## src/rtl/instr_loader.sv

```systemverilog
// instr_loader: byte-serial loader packing a 0xFE..0xFF framed stream into 32-bit instruction-memory writes.
// Define INSTR_LOADER_RELOAD_EN to let a 0xFE byte in DONE start a fresh load.
module instr_loader #(
    parameter int DEPTH  = 64,
    parameter int ADDR_W = 6
) (
    input  logic              clk_i,
    input  logic              reset,
    input  logic [7:0]        instr_i,
    output logic              imem_we_o,
    output logic [ADDR_W-1:0] imem_addr_o,
    output logic [31:0]       imem_wdata_o,
    output logic              cpu_hold_o,
    output logic              done_o,
    output logic [ADDR_W:0]   word_count_o,
    output logic              overflow_o
);
    localparam logic [ADDR_W:0]   L_DEPTH = (ADDR_W+1)'(DEPTH);
    localparam logic [ADDR_W-1:0] L_LAST  = ADDR_W'(DEPTH - 1);
    localparam logic [7:0]        L_START = 8'hFE;
    localparam logic [7:0]        L_END   = 8'hFF;

    typedef enum logic [1:0] {S_IDLE, S_LOAD, S_DONE} state_t;

    state_t              r_state, w_state_n;
    logic [3:0]          r_idx;
    logic [23:0]         r_shift;
    logic [ADDR_W-1:0]   r_addr;
    logic [ADDR_W-1:0]   r_waddr;
    logic [ADDR_W:0]     r_count;
    logic [31:0]         r_wdata;
    logic                r_we, r_hold, r_done, r_ovf;
    logic                w_start, w_data, w_word, w_wr;

    // Markers only count at byte index 0; later bytes of a word are always data.
    always_comb begin
        w_state_n = r_state;
        w_start   = 1'b0;
        w_data    = 1'b0;
        case (r_state)
            S_IDLE: begin
                w_state_n = (instr_i == L_START) ? S_LOAD : S_IDLE;
                w_start   = (instr_i == L_START);
            end
            S_LOAD: begin
                w_state_n = (r_idx == 4'd0 && instr_i == L_END) ? S_DONE : S_LOAD;
                w_start   = (r_idx == 4'd0 && instr_i == L_START);
                w_data    = (r_idx != 4'd0) || (instr_i != L_START && instr_i != L_END);
            end
            S_DONE: begin
`ifdef INSTR_LOADER_RELOAD_EN
                w_state_n = (instr_i == L_START) ? S_LOAD : S_DONE;
                w_start   = (instr_i == L_START);
`else
                w_state_n = S_DONE;
`endif
            end
            default: w_state_n = S_IDLE;
        endcase
    end

    assign w_word = w_data && (r_idx == 4'd3);
    assign w_wr   = w_word && (r_count < L_DEPTH);

    always_ff @(posedge clk_i) begin
        if (reset) begin
            r_state <= S_IDLE;
            r_idx   <= 4'd0;
            r_shift <= 24'd0;
            r_addr  <= '0;
            r_waddr <= '0;
            r_count <= '0;
            r_wdata <= 32'd0;
            r_we    <= 1'b0;
            r_hold  <= 1'b0;
            r_done  <= 1'b0;
            r_ovf   <= 1'b0;
        end else begin
            r_state <= w_state_n;
            r_hold  <= (w_state_n == S_LOAD);
            r_done  <= (w_state_n == S_DONE);
            r_we    <= w_wr;
            if (w_start) begin
                r_idx   <= 4'd0;
                r_shift <= 24'd0;
                r_addr  <= '0;
                r_count <= '0;
                r_ovf   <= 1'b0;
            end else if (w_data) begin
                r_idx   <= w_word ? 4'd0 : 4'(r_idx + 4'd1);
                r_shift <= {instr_i, r_shift[23:8]};
            end
            if (w_wr) begin
                r_wdata <= {instr_i, r_shift};
                r_waddr <= r_addr;
                r_addr  <= (r_addr == L_LAST) ? r_addr : ADDR_W'(r_addr + 1'b1);
                r_count <= (ADDR_W+1)'(r_count + 1'b1);
            end
            if (w_word && !w_wr) r_ovf <= 1'b1;
        end
    end

    assign imem_we_o    = r_we;
    assign imem_addr_o  = r_waddr;
    assign imem_wdata_o = r_wdata;
    assign cpu_hold_o   = r_hold;
    assign done_o       = r_done;
    assign word_count_o = r_count;
    assign overflow_o   = r_ovf;
endmodule

```

## config.mk

```make
export PLATFORM = ihp-sg13g2
export DESIGN_NAME = instr_loader
export DESIGN_NICKNAME = d
export VERILOG_FILES = /design/src/rtl/instr_loader.sv
export SDC_FILE = /design/constraint.sdc
export NUM_CORES = 1
export LEC_CHECK = 0
export BUFFER_PORTS_ARGS = -buffer_cell sg13g2_buf_1
export CAP_MARGIN = 20
export CORE_ASPECT_RATIO = 1.1
export CORE_MARGIN = 35
export CORE_UTILIZATION = 45
export DETAILED_ROUTE_END_ITERATION = 7
export PLACE_DENSITY = 0.67
export SETUP_SLACK_MARGIN = 0.05
export SLEW_MARGIN = 20
export SYNTH_ARGS = -nofsm -noshare
export SYNTH_HDL_FRONTEND = slang
export SYNTH_SLANG_ARGS = --single-unit
```

## constraint.sdc

```tcl
create_clock -name clk_i -period 1.9 [get_ports clk_i]
set_input_delay 0.19 -clock clk_i [delete_from_list [all_inputs] [get_ports clk_i]]
set_output_delay 0.19 -clock clk_i [all_outputs]
set_load 0.02 [all_outputs]
```

* Word-level counts from Yosys, hierarchy flattened
Index checks and enable logic that the tools add are counted.
Operators by class: add/sub/neg operators 3, $mul 0, divide/modulo/power cells 0, $lt $le $gt $ge 1, eq/ne operators 11, shift-type cells 0, mux-type cells 13, bitwise logic cells 0, reduce and logical (&&, ||, !) cells 15
Operator list (count):
- two-way mux 6 bit | 3
- == test 8 bit (second input constant) | 2
- inequality test 8 bit (second input constant) | 2
- two-way mux 7 bit | 2
- adder 7 x 1 -> 7 bit (second input constant) | 1
- < comparator 7 bit (second input constant) | 1
- adder 6 x 1 -> 6 bit (second input constant) | 1
- == test 6 bit (second input constant) | 1
- logical AND 1 bit | 6
- one-hot mux 2 bit (3 select lines) | 1
- adder 4 x 1 -> 4 bit (second input constant) | 1
- == test 2 x 1 -> 1 bit (second input constant) | 2
- == test 2 bit (second input constant) | 2
- == test 4 x 2 -> 1 bit (second input constant) | 1
- logical NOT 4 bit | 1
- two-way mux 1 bit | 4
- two-way mux 4 bit | 1
- nonzero test 2 bit | 2
- nonzero test 4 bit | 1
- logical NOT 2 bit | 1
- two-way mux 2 bit | 1
- inequality test 2 bit (second input constant) | 1
- one-hot mux 1 bit (2 select lines) | 1
- AND reduction 2 bit | 1
- other kinds (3) | 3
Word-level totals: bits in registers 85, bits in latches 0, bits in writable memories 0, bits in read-only memories 0, input bits 10, memories 0

* Logic depth before layout (Yosys ltp)
Gate-level depths: netlist (run 1).
depth in word-level cells 9, depth in mapped cells 7, depth with buffers taken out 5

* Worst setup path before layout (run 1)
OpenSTA, ideal clock, no wires.
path kind reg2reg, start register r_state[0], end register r_wdata[10] (netlist: imem_wdata_o[10]), arrival 997 ps, data required time 1774 ps, setup slack 777 ps, stages on the path, launching flop included 8, period minus slack after synthesis 1123 ps, cell sequence dfrbpq_1 > nor2b_2 > nand4_1 > buf_1 > buf_2 > buf_1 > nand2_1 > a21oi_1
Between the ends: longest elaborated chain between the ends 4
Ends and longest elaborated chain:
- start: declaration | RTL line 25 | state_t r_state, w_state_n;
- start signal: assignment | RTL line 79 | r_state <= w_state_n;
- == test 2 x 1 -> 1 bit | RTL line 40 | case (r_state)
- two-way mux 1 bit | RTL line 40
- logical AND 1 bit | RTL line 62 | assign w_word = w_data && (r_idx == 4'd3);
- logical AND 1 bit | RTL line 63 | assign w_wr = w_word && (r_count < L_DEPTH);
- end signal: assignment | RTL line 94 | r_wdata <= {instr_i, r_shift};
- end: declaration | RTL line 31 | logic [31:0] r_wdata;
Every way passes these cells. A chain may end at the register's enable or synchronous reset.

* Worst setup path in the final report (run 1)
start register r_idx[2], end register r_shift[2]
Between the ends: longest elaborated chain between the ends 4, elaborated cells on any way between the ends 7, those cells by class mux (2); reduce/logical (5)
Ends and longest elaborated chain:
- start: declaration | RTL line 26 | logic [3:0] r_idx;
- start signal: assignment | RTL line 90 | r_idx <= w_word ? 4'd0 : 4'(r_idx + 4'd1);
- logical NOT 4 bit | RTL line 47 | w_start = (r_idx == 4'd0 && instr_i == L_START);
- logical AND 1 bit | RTL line 47
- one-hot mux 1 bit (2 select lines) | RTL line 40
- OR reduction 2 bit (no source line)
- end signal: assignment | RTL line 91 | r_shift <= {instr_i, r_shift[23:8]};
- end: declaration | RTL line 27 | logic [23:0] r_shift;
Parallel ways exist; a longest one is shown, timed or not.

==> reports/results.ini, run 1 <==
[setup_path]
arrival_ps=1670
startpoint_type=register
critical_path.max_fanout=8
cp_slowest_cell=or4_2
crit_required_ps=2110
critical_path_class=reg -> reg
slowest_delay_ps=290
path_cells=or4_2 -> a21oi_1 -> a21o_1 -> buf_1 -> buf_1 -> a21oi_1
cp-end-kind=register

[drt]
routed_wl_mm=13.16
wl_per_cell_um=22.89
drt_iter0_markers=129
ant_nets=0
drc_errors=0
num_vias=3085
first_pass_iters=4
viasPerCell=5.365

[logic_synthesis]
yosysSeqAreaShare=0.5876
muxShareOfSynthArea=0.002622
synth_top_area_frac=0.5876
synth_seq_cells=83
syn_area_um2=6920
synth.distinct_cells=31
ys_dominant_reg_cell=dfrbpq_1
synth_comb_area_leader=simple AND/OR/NAND/NOR gates
synth_compound_area_frac=0.1497
synth-simple-area-share=0.1987
synth_xor_area_frac=0.006293
yosys.area.top_type=dfrbpq_1
ys_warn_count=1
synth_area_per_cell_um2=17.56
synth_area_leaders=dfrbpq_1 (59%), a21oi_1 (9.8%), nand2_1 (8.7%)
syn_inst=394

[finish]
num_antenna_cells=0
seqCellArea_um2=4066
fin_nets=574
syn_to_final_growth_pct=20.77
drive_gt1_frac=0.04000
final_util=0.5674
fill_cells=852
layout_common_cells=buf_1 (99), nand2_1 (83), dfrbpq_1 (83), tiehi (83), a21oi_1 (75)
final_cells=575
final_common_cell=buf_1
multi_input_area_um2=2473

[global_route]
grt_use_total=0.04699
grt_pass1_wl_mm=20.33
antenna_found_initial=0
grt_pass1_vias=3165
grt_max_degree=17
grt_overflow=0

[timing]
fanout_violations=1
setup_viol=0
fmax_mhz=684.9
maxSlewViolCount=0
slew_headroom=0.8376
fin_skew_ps=6.018
worst_pin_slew_ps=407.2
finalCriticalPeriod_ps=1460
fin_crit_sh=0.7684
fin_tns_setup_ps=0
rsz0062_at_grt=false
hold_viol_final=0

[clock_tree]
cts-root-buf=buf_4
cts_tree=done
cts.repair.resized=0
clk_pin_slew_ps=40
cts_made_buffers=17
cts_max_path_buffers=2
htreeDepth=4
postCtsSetupRepairBufs=0
ctsHoldBuffers=0
clock-sinks=83
clock_latency_ps=330

[power_and_ir_drop]
cellPowerDensity_nw_per_um2=422.5
peakVddDrop_mv=7.235
power.static_leakage_nw=422.1

[outcome]
violations=fanout limit
run_status=complete, but fails checks

[run]
drv_cap=0

[floorplanning]
die_x_um=188.2
fp.dieH_um=200.1
core-area_um2=14730
n_tap_cell=0
ios=59
initial_core_util=0.4698
dieArea_um2=37660
rows=33

[placed_design]
dp_hpwl_mm=10.53
dp.cells=545
gp_congestion=0.5084
io_buffers=58

[min_path]
hp-class=in -> reg

-- per-stage QoR --
step / power (mW) / cell area, um2 / worst slack, ps / hold WS (ps)
floorplan: 2.429 / 7515 / 777.1 / 274.3
global placement: 2.437 / 7894 / 475.4 / 285.3
detailed placement: 2.438 / 7894 / 411.9 / 286.3
CTS: 3.552 / 8357 / 442.7 / 45.67
global route: 3.632 / 8357 / 346.0 / 36.49
finish: 3.531 / 8357 / 440.0 / 58.72
-- per-layer routing --
layer,GRT usage,routed length [um]
Metal3,0.07520,5686
Metal2,0.1177,7270
Metal5,0,0
Metal4,0,203
-- registers in the layout (all words and copies together) (netlist names), 2 cells and up --
name	cells
imem_wdata_o	32
r_shift	24
word_count_o	7
imem_addr_o	6
r_addr	6
r_idx	4
r_state	2
-- path summary, 6_finish.rpt --
check	slack, ps	from	depth (start not counted)	to
setup reg to reg	440	r_idx[2]	6	r_shift[2]
hold / removal	60	instr_i[1]	3	imem_wdata_o[25]
setup / recovery	440	r_idx[2]	6	r_shift[2]
hold reg to reg	290	imem_wdata_o[3]	2	imem_wdata_o[3]
-- synthesized netlist by cell type, types with 2 or more instances --
cell type	count
dfrbpq_1	83
nand2_1	83
a21oi_1	75
nand3_1	31
o21ai_1	29
buf_1	14
buf_2	9
and4_1	7
nand4_1	7
buf_8	6
nor2_1	6
nor3_1	6
a21o_1	5
and2_1	5
inv_1	5
nand2b_1	4
xor2_1	3
a221oi_1	2
nor3_2	2
-- power breakdown --
part           switching (mW)  internal [mW]
registers            0.000395           2.36
clock network           0.461          0.655
logic                  0.0445        0.00824
-- final cells by class --
type                       count  share of cell area
inverter                       6            0.004125
timing repair buffer          99             0.08597
clock inverter                13            0.008467
sequential                    83              0.4865
clock buffer                  17             0.04690
tie                           83             0.07208
multi-input combinational    274              0.2959
-- worst max-delay path, delay by kind of cell (launching register included) --
kind                   cells  cell delay [ps]
buffers and inverters      2              390
AO/OA/AOI/OAI              3              430
AND/OR/NAND/NOR            1              290
flip-flops                 1              230
-- cells by family after synthesis --
kind of cell / count (synthesis)
simple gates: 159
compound gates: 111
flops: 83
buf+inv: 36
xor+xnor: 3
mux: 1
other cells: 1
(Power assumes the default switching activity.)
==> run 2: changes to the inputs <==
--- a/config.mk
+++ b/config.mk
@@ -11,7 +11,7 @@
 export CORE_MARGIN = 35
 export CORE_UTILIZATION = 45
 export DETAILED_ROUTE_END_ITERATION = 7
-export PLACE_DENSITY = 0.67
+export PLACE_DENSITY = 0.7
 export SETUP_SLACK_MARGIN = 0.05
 export SLEW_MARGIN = 20
 export SYNTH_ARGS = -nofsm -noshare
==> constraint.sdc (replaced) <==
create_clock -name clk_i -period 1.3 [get_ports clk_i]
set_input_delay 0.13 -clock clk_i [delete_from_list [all_inputs] [get_ports clk_i]]
set_output_delay 0.13 -clock clk_i [all_outputs]
set_load 0.02 [all_outputs]
==> reports/results.ini, run 2 (same netlist as run 1, synthesis figures left out) <==
[outcome]
run_status=complete, but fails checks
violations=fanout limit

[min_path]
hp-class=in -> reg

[power_and_ir_drop]
cellPowerDensity_nw_per_um2=597.8
power.static_leakage_nw=412.7
peakVddDrop_mv=8.868
power_mw=5.175

[timing]
worst_pin_slew_ps=283.4
layout_setup_ws_ps=99.25
finalCriticalPeriod_ps=1201
hold_viol_final=0
setup_viol=0
maxSlewViolCount=0
fanout_violations=1
fin_tns_setup_ps=0
rsz0062_at_grt=false
slew_headroom=0.8870
hold-worst-slack_ps=17.37
fmax_mhz=832.8
fin_crit_sh=0.9237
fin_skew_ps=7.239

[clock_tree]
cts-root-buf=buf_4
cts_tree=done
clk_pin_slew_ps=40
cts_max_path_buffers=2
clock_latency_ps=340
htreeDepth=4
cts_made_buffers=17
clock-sinks=83

[drt]
wl_per_cell_um=22.35
viasPerCell=5.391
drc_errors=0
num_vias=3213
routed_wl_mm=13.32
ant_nets=0
drt_iter0_markers=126
first_pass_iters=4

[setup_path]
arrival_ps=1410
critical_path_class=in -> reg
crit_required_ps=1510
critical_path.max_fanout=8
startpoint_type=input pin
cp-end-kind=register

[finish]
fin_nets=595
final_common_cell=buf_1
layout_common_cells=buf_1 (97), nand2_1 (83), tiehi (83)
largest_reg_flops=32
num_antenna_cells=0
drive_gt1_frac=0.07383
syn_to_final_growth_pct=25.09

[floorplanning]
initial_core_util=0.4698
dieArea_um2=37660
fp.dieH_um=200.1
n_tap_cell=0
ios=59
die_x_um=188.2
rows=33
core-area_um2=14730

[placed_design]
gp_congestion=0.5044
io_buffers=58
preCtsSetupSlack_ps=42.29
dp_hpwl_mm=10.60

[global_route]
antenna_found_initial=0
grt_pass1_wl_mm=21.10
grt_max_degree=17
grt_pass1_vias=3232
grt_use_total=0.04840
grt_overflow=0

[run]
drv_cap=0

## run 2: cell types whose count changed in the layout (fill, tap and decap cells not counted), sizes merged
cell and delta:
dlygate4sd3 +5, buf +16
## run 2: through the flow
stage,util,cell area (um2),instances
2_1_floorplan,-,7515,476
3_3_place_gp,0.5451,8029,556
3_5_place_dp,0.5451,8029,556
4_1_cts,0.5820,8573,591
5_1_grt,0.5877,8657,596
6_report,0.5877,8657,596
## run 2: metal layers
layer	global-route usage	routed length, um	vias to the layer above
Metal1	-	-	1749
Metal2	0.1231	7240	1400
Metal3	0.07601	5721	64
Metal4	0	359	0
Metal5	0	0	-
## run 2: where the power goes
| part | internal (mW) | switching, mW |
|---|---|---|
| Clock | 0.958 | 0.670 |
| Sequential | 3.45 | 0.000613 |
| Combinational | 0.0269 | 0.0677 |
## run 2: final timing paths
kind	start	to	slack (ps)	cells past startpoint
setup / recovery	instr_i[7]	r_shift[2]	100	8
hold / removal	instr_i[0]	imem_wdata_o[24]	20	3
setup reg to reg	r_idx[3]	r_shift[2]	120	6
hold reg to reg	imem_wdata_o[10]	imem_wdata_o[10]	290	2
## run 2: area by class of cell
| cell class | instances | area (um2) |
|---|---|---|
| clock buffer | 17 | 391.9 |
| clock inverter | 13 | 70.76 |
| fill | 815 | 6073 |
| inverter | 6 | 34.47 |
| multi-input combinational | 274 | 2480 |
| sequential | 83 | 4068 |
| tie | 83 | 602.4 |
| timing repair buffer | 120 | 1009 |
## run 2: worst max-delay path: stages
cell and delay (ps):
dlygate4sd3_1 350, buf_1 100, nand4_1 210, nor3_2 190, a21o_1 180, buf_8 90, buf_2 120, a21oi_1 50
## run 2: timing repair
item | in CTS | in global routing
endpoints found under the hold margin | 9 | 0
gates resized for setup | 0 | 11
hold buffers | 5 | 0
endpoints found under the setup margin | 0 | 56
setup buffers | 0 | 5
==> run 3: changes to the inputs <==
--- a/config.mk
+++ b/config.mk
@@ -5,12 +5,14 @@
 export SDC_FILE = /design/constraint.sdc
 export NUM_CORES = 1
 export LEC_CHECK = 0
+export ABC_CLOCK_PERIOD_IN_PS = 1300
 export BUFFER_PORTS_ARGS = -buffer_cell sg13g2_buf_1
 export CAP_MARGIN = 20
 export CORE_ASPECT_RATIO = 1.1
 export CORE_MARGIN = 35
 export CORE_UTILIZATION = 45
 export DETAILED_ROUTE_END_ITERATION = 7
+export GPL_TIMING_DRIVEN = 0
 export PLACE_DENSITY = 0.7
 export SETUP_SLACK_MARGIN = 0.05
 export SLEW_MARGIN = 20
==> reports/results.ini, run 3 (same netlist as run 1, synthesis figures left out) <==
[finish]
final_cells=624
largest_reg_flops=32
layout_common_cells=buf_1 (90), nand2_1 (83), tiehi (83)
num_antenna_cells=0
drive_gt1_frac=0.1330
fin_nets=623
final_util=0.6261
syn_to_final_growth_pct=33.27
final_common_cell=buf_1

[drt]
wl_metal4_um=408
wl_per_cell_um=23.55
ant_nets=0
num_vias=3366
viasPerCell=5.394
wirelength_metal2_mm=8.005
drc_errors=0
top_layer=Metal4
routed_wl_mm=14.70
route.metal3.wl_mm=6.284
first_pass_iters=4
drt_iter0_markers=165

[setup_path]
crit_required_ps=1530
critical_path.max_fanout=8
critical_path_class=reg -> reg
cp_slowest_cell=dfrbpq_2
arrival_ps=1470
startpoint_type=register
path_cells=buf_2 -> nand2b_1 -> buf_2 -> buf_4 -> nor4_2 -> a221oi_1 -> buf_4 -> mux2_1
slowest_delay_ps=200
cp-end-kind=register

[floorplanning]
dieArea_um2=37660
core-area_um2=14730
n_tap_cell=0
die_x_um=188.2
rows=33
fp.dieH_um=200.1
ios=59
initial_core_util=0.4698

[placed_design]
dp.cells=559
gp_congestion=0.5007
io_buffers=57
preCtsSetupSlack_ps=-247.2
dp_hpwl_mm=11.23

[clock_tree]
clock_latency_ps=340
htreeDepth=4
cts_tree=done
clk_pin_slew_ps=40
cts_max_path_buffers=2
cts-root-buf=buf_4
clock-sinks=83
cts_made_buffers=17

[min_path]
hp-class=in -> reg

[power_and_ir_drop]
power_mw=5.216
power.static_leakage_nw=390.0
peakVddDrop_mv=7.169
cellPowerDensity_nw_per_um2=565.5

[timing]
layout_setup_ws_ps=57.77
finalCriticalPeriod_ps=1242
fmax_mhz=805.0
fin_tns_setup_ps=0
fin_skew_ps=11.48
fanout_violations=1
setup_viol=0
rsz0062_at_grt=true
worst_pin_slew_ps=231.8
maxSlewViolCount=0
slew_headroom=0.9076
hold_viol_final=0
fin_crit_sh=0.9556

[outcome]
violations=fanout limit
run_status=complete, but fails checks

[run]
drv_cap=0

[global_route]
grt_max_degree=17
antenna_found_initial=0
grt_pass1_vias=3393
grt_pass1_wl_mm=22.17
grt_use_total=0.05147
grt_overflow=0

==> run 3: per-layer routing <==
layer,vias to the layer above,track usage
Metal5,-,0
Metal4,0,0
Metal3,73,0.08134
Metal2,1484,0.1302
Metal1,1809,-
==> run 3: critical path: cells and delay by family, from the launching register on <==
family | cells | cell delay [ps]
AOI/OAI and AO/OA | 1 | 140
buffers and inverters | 4 | 400
DFF | 1 | 200
muxes | 1 | 110
and+or+nand+nor | 2 | 260
==> run 3: where the power goes <==
part	switching [mW]	internal [mW]
clock	0.682	0.959
sequential	0.000528	3.45
combinational	0.0765	0.0457
total	0.759	4.46
==> run 3: path summary, 6_finish.rpt <==
path	startpoint	to	slack (ps)	cells after the start
worst max-delay path	r_state[0]	word_count_o[0]	60	8
worst min-delay path	instr_i[0]	r_shift[16]	20	3
worst min register to register	imem_wdata_o[16]	imem_wdata_o[16]	290	2
worst max register to register	r_state[0]	word_count_o[0]	60	8
==> run 3: area by class of cell <==
cell class / count / area, um2
fill: 781 / 5507
sequential: 83 / 4075
multi-input combinational: 274 / 2495
timing repair buffer: 118 / 1167
tie: 83 / 602.4
clock buffer: 17 / 391.9
buffer: 30 / 386.5
clock inverter: 13 / 70.76
inverter: 6 / 34.47
==> run 3: metrics by stage <==
step                hold slack (ps)  area [um2]
global placement              285.8        7929
CTS                          0.4602        8787
detailed placement            287.3        8118
finish                        21.52        9223
floorplan                     234.4        7515
global route                  7.522        9223
==> run 3: what timing repair did <==
item | CTS | global route
setup buffers | 6 | 22
hold buffers | 5 | 2
hold endpoints to repair | 7 | 1
resized for setup | 25 | 39
pin swaps | 2 | 15
endpoints found under the setup margin | 65 | 67
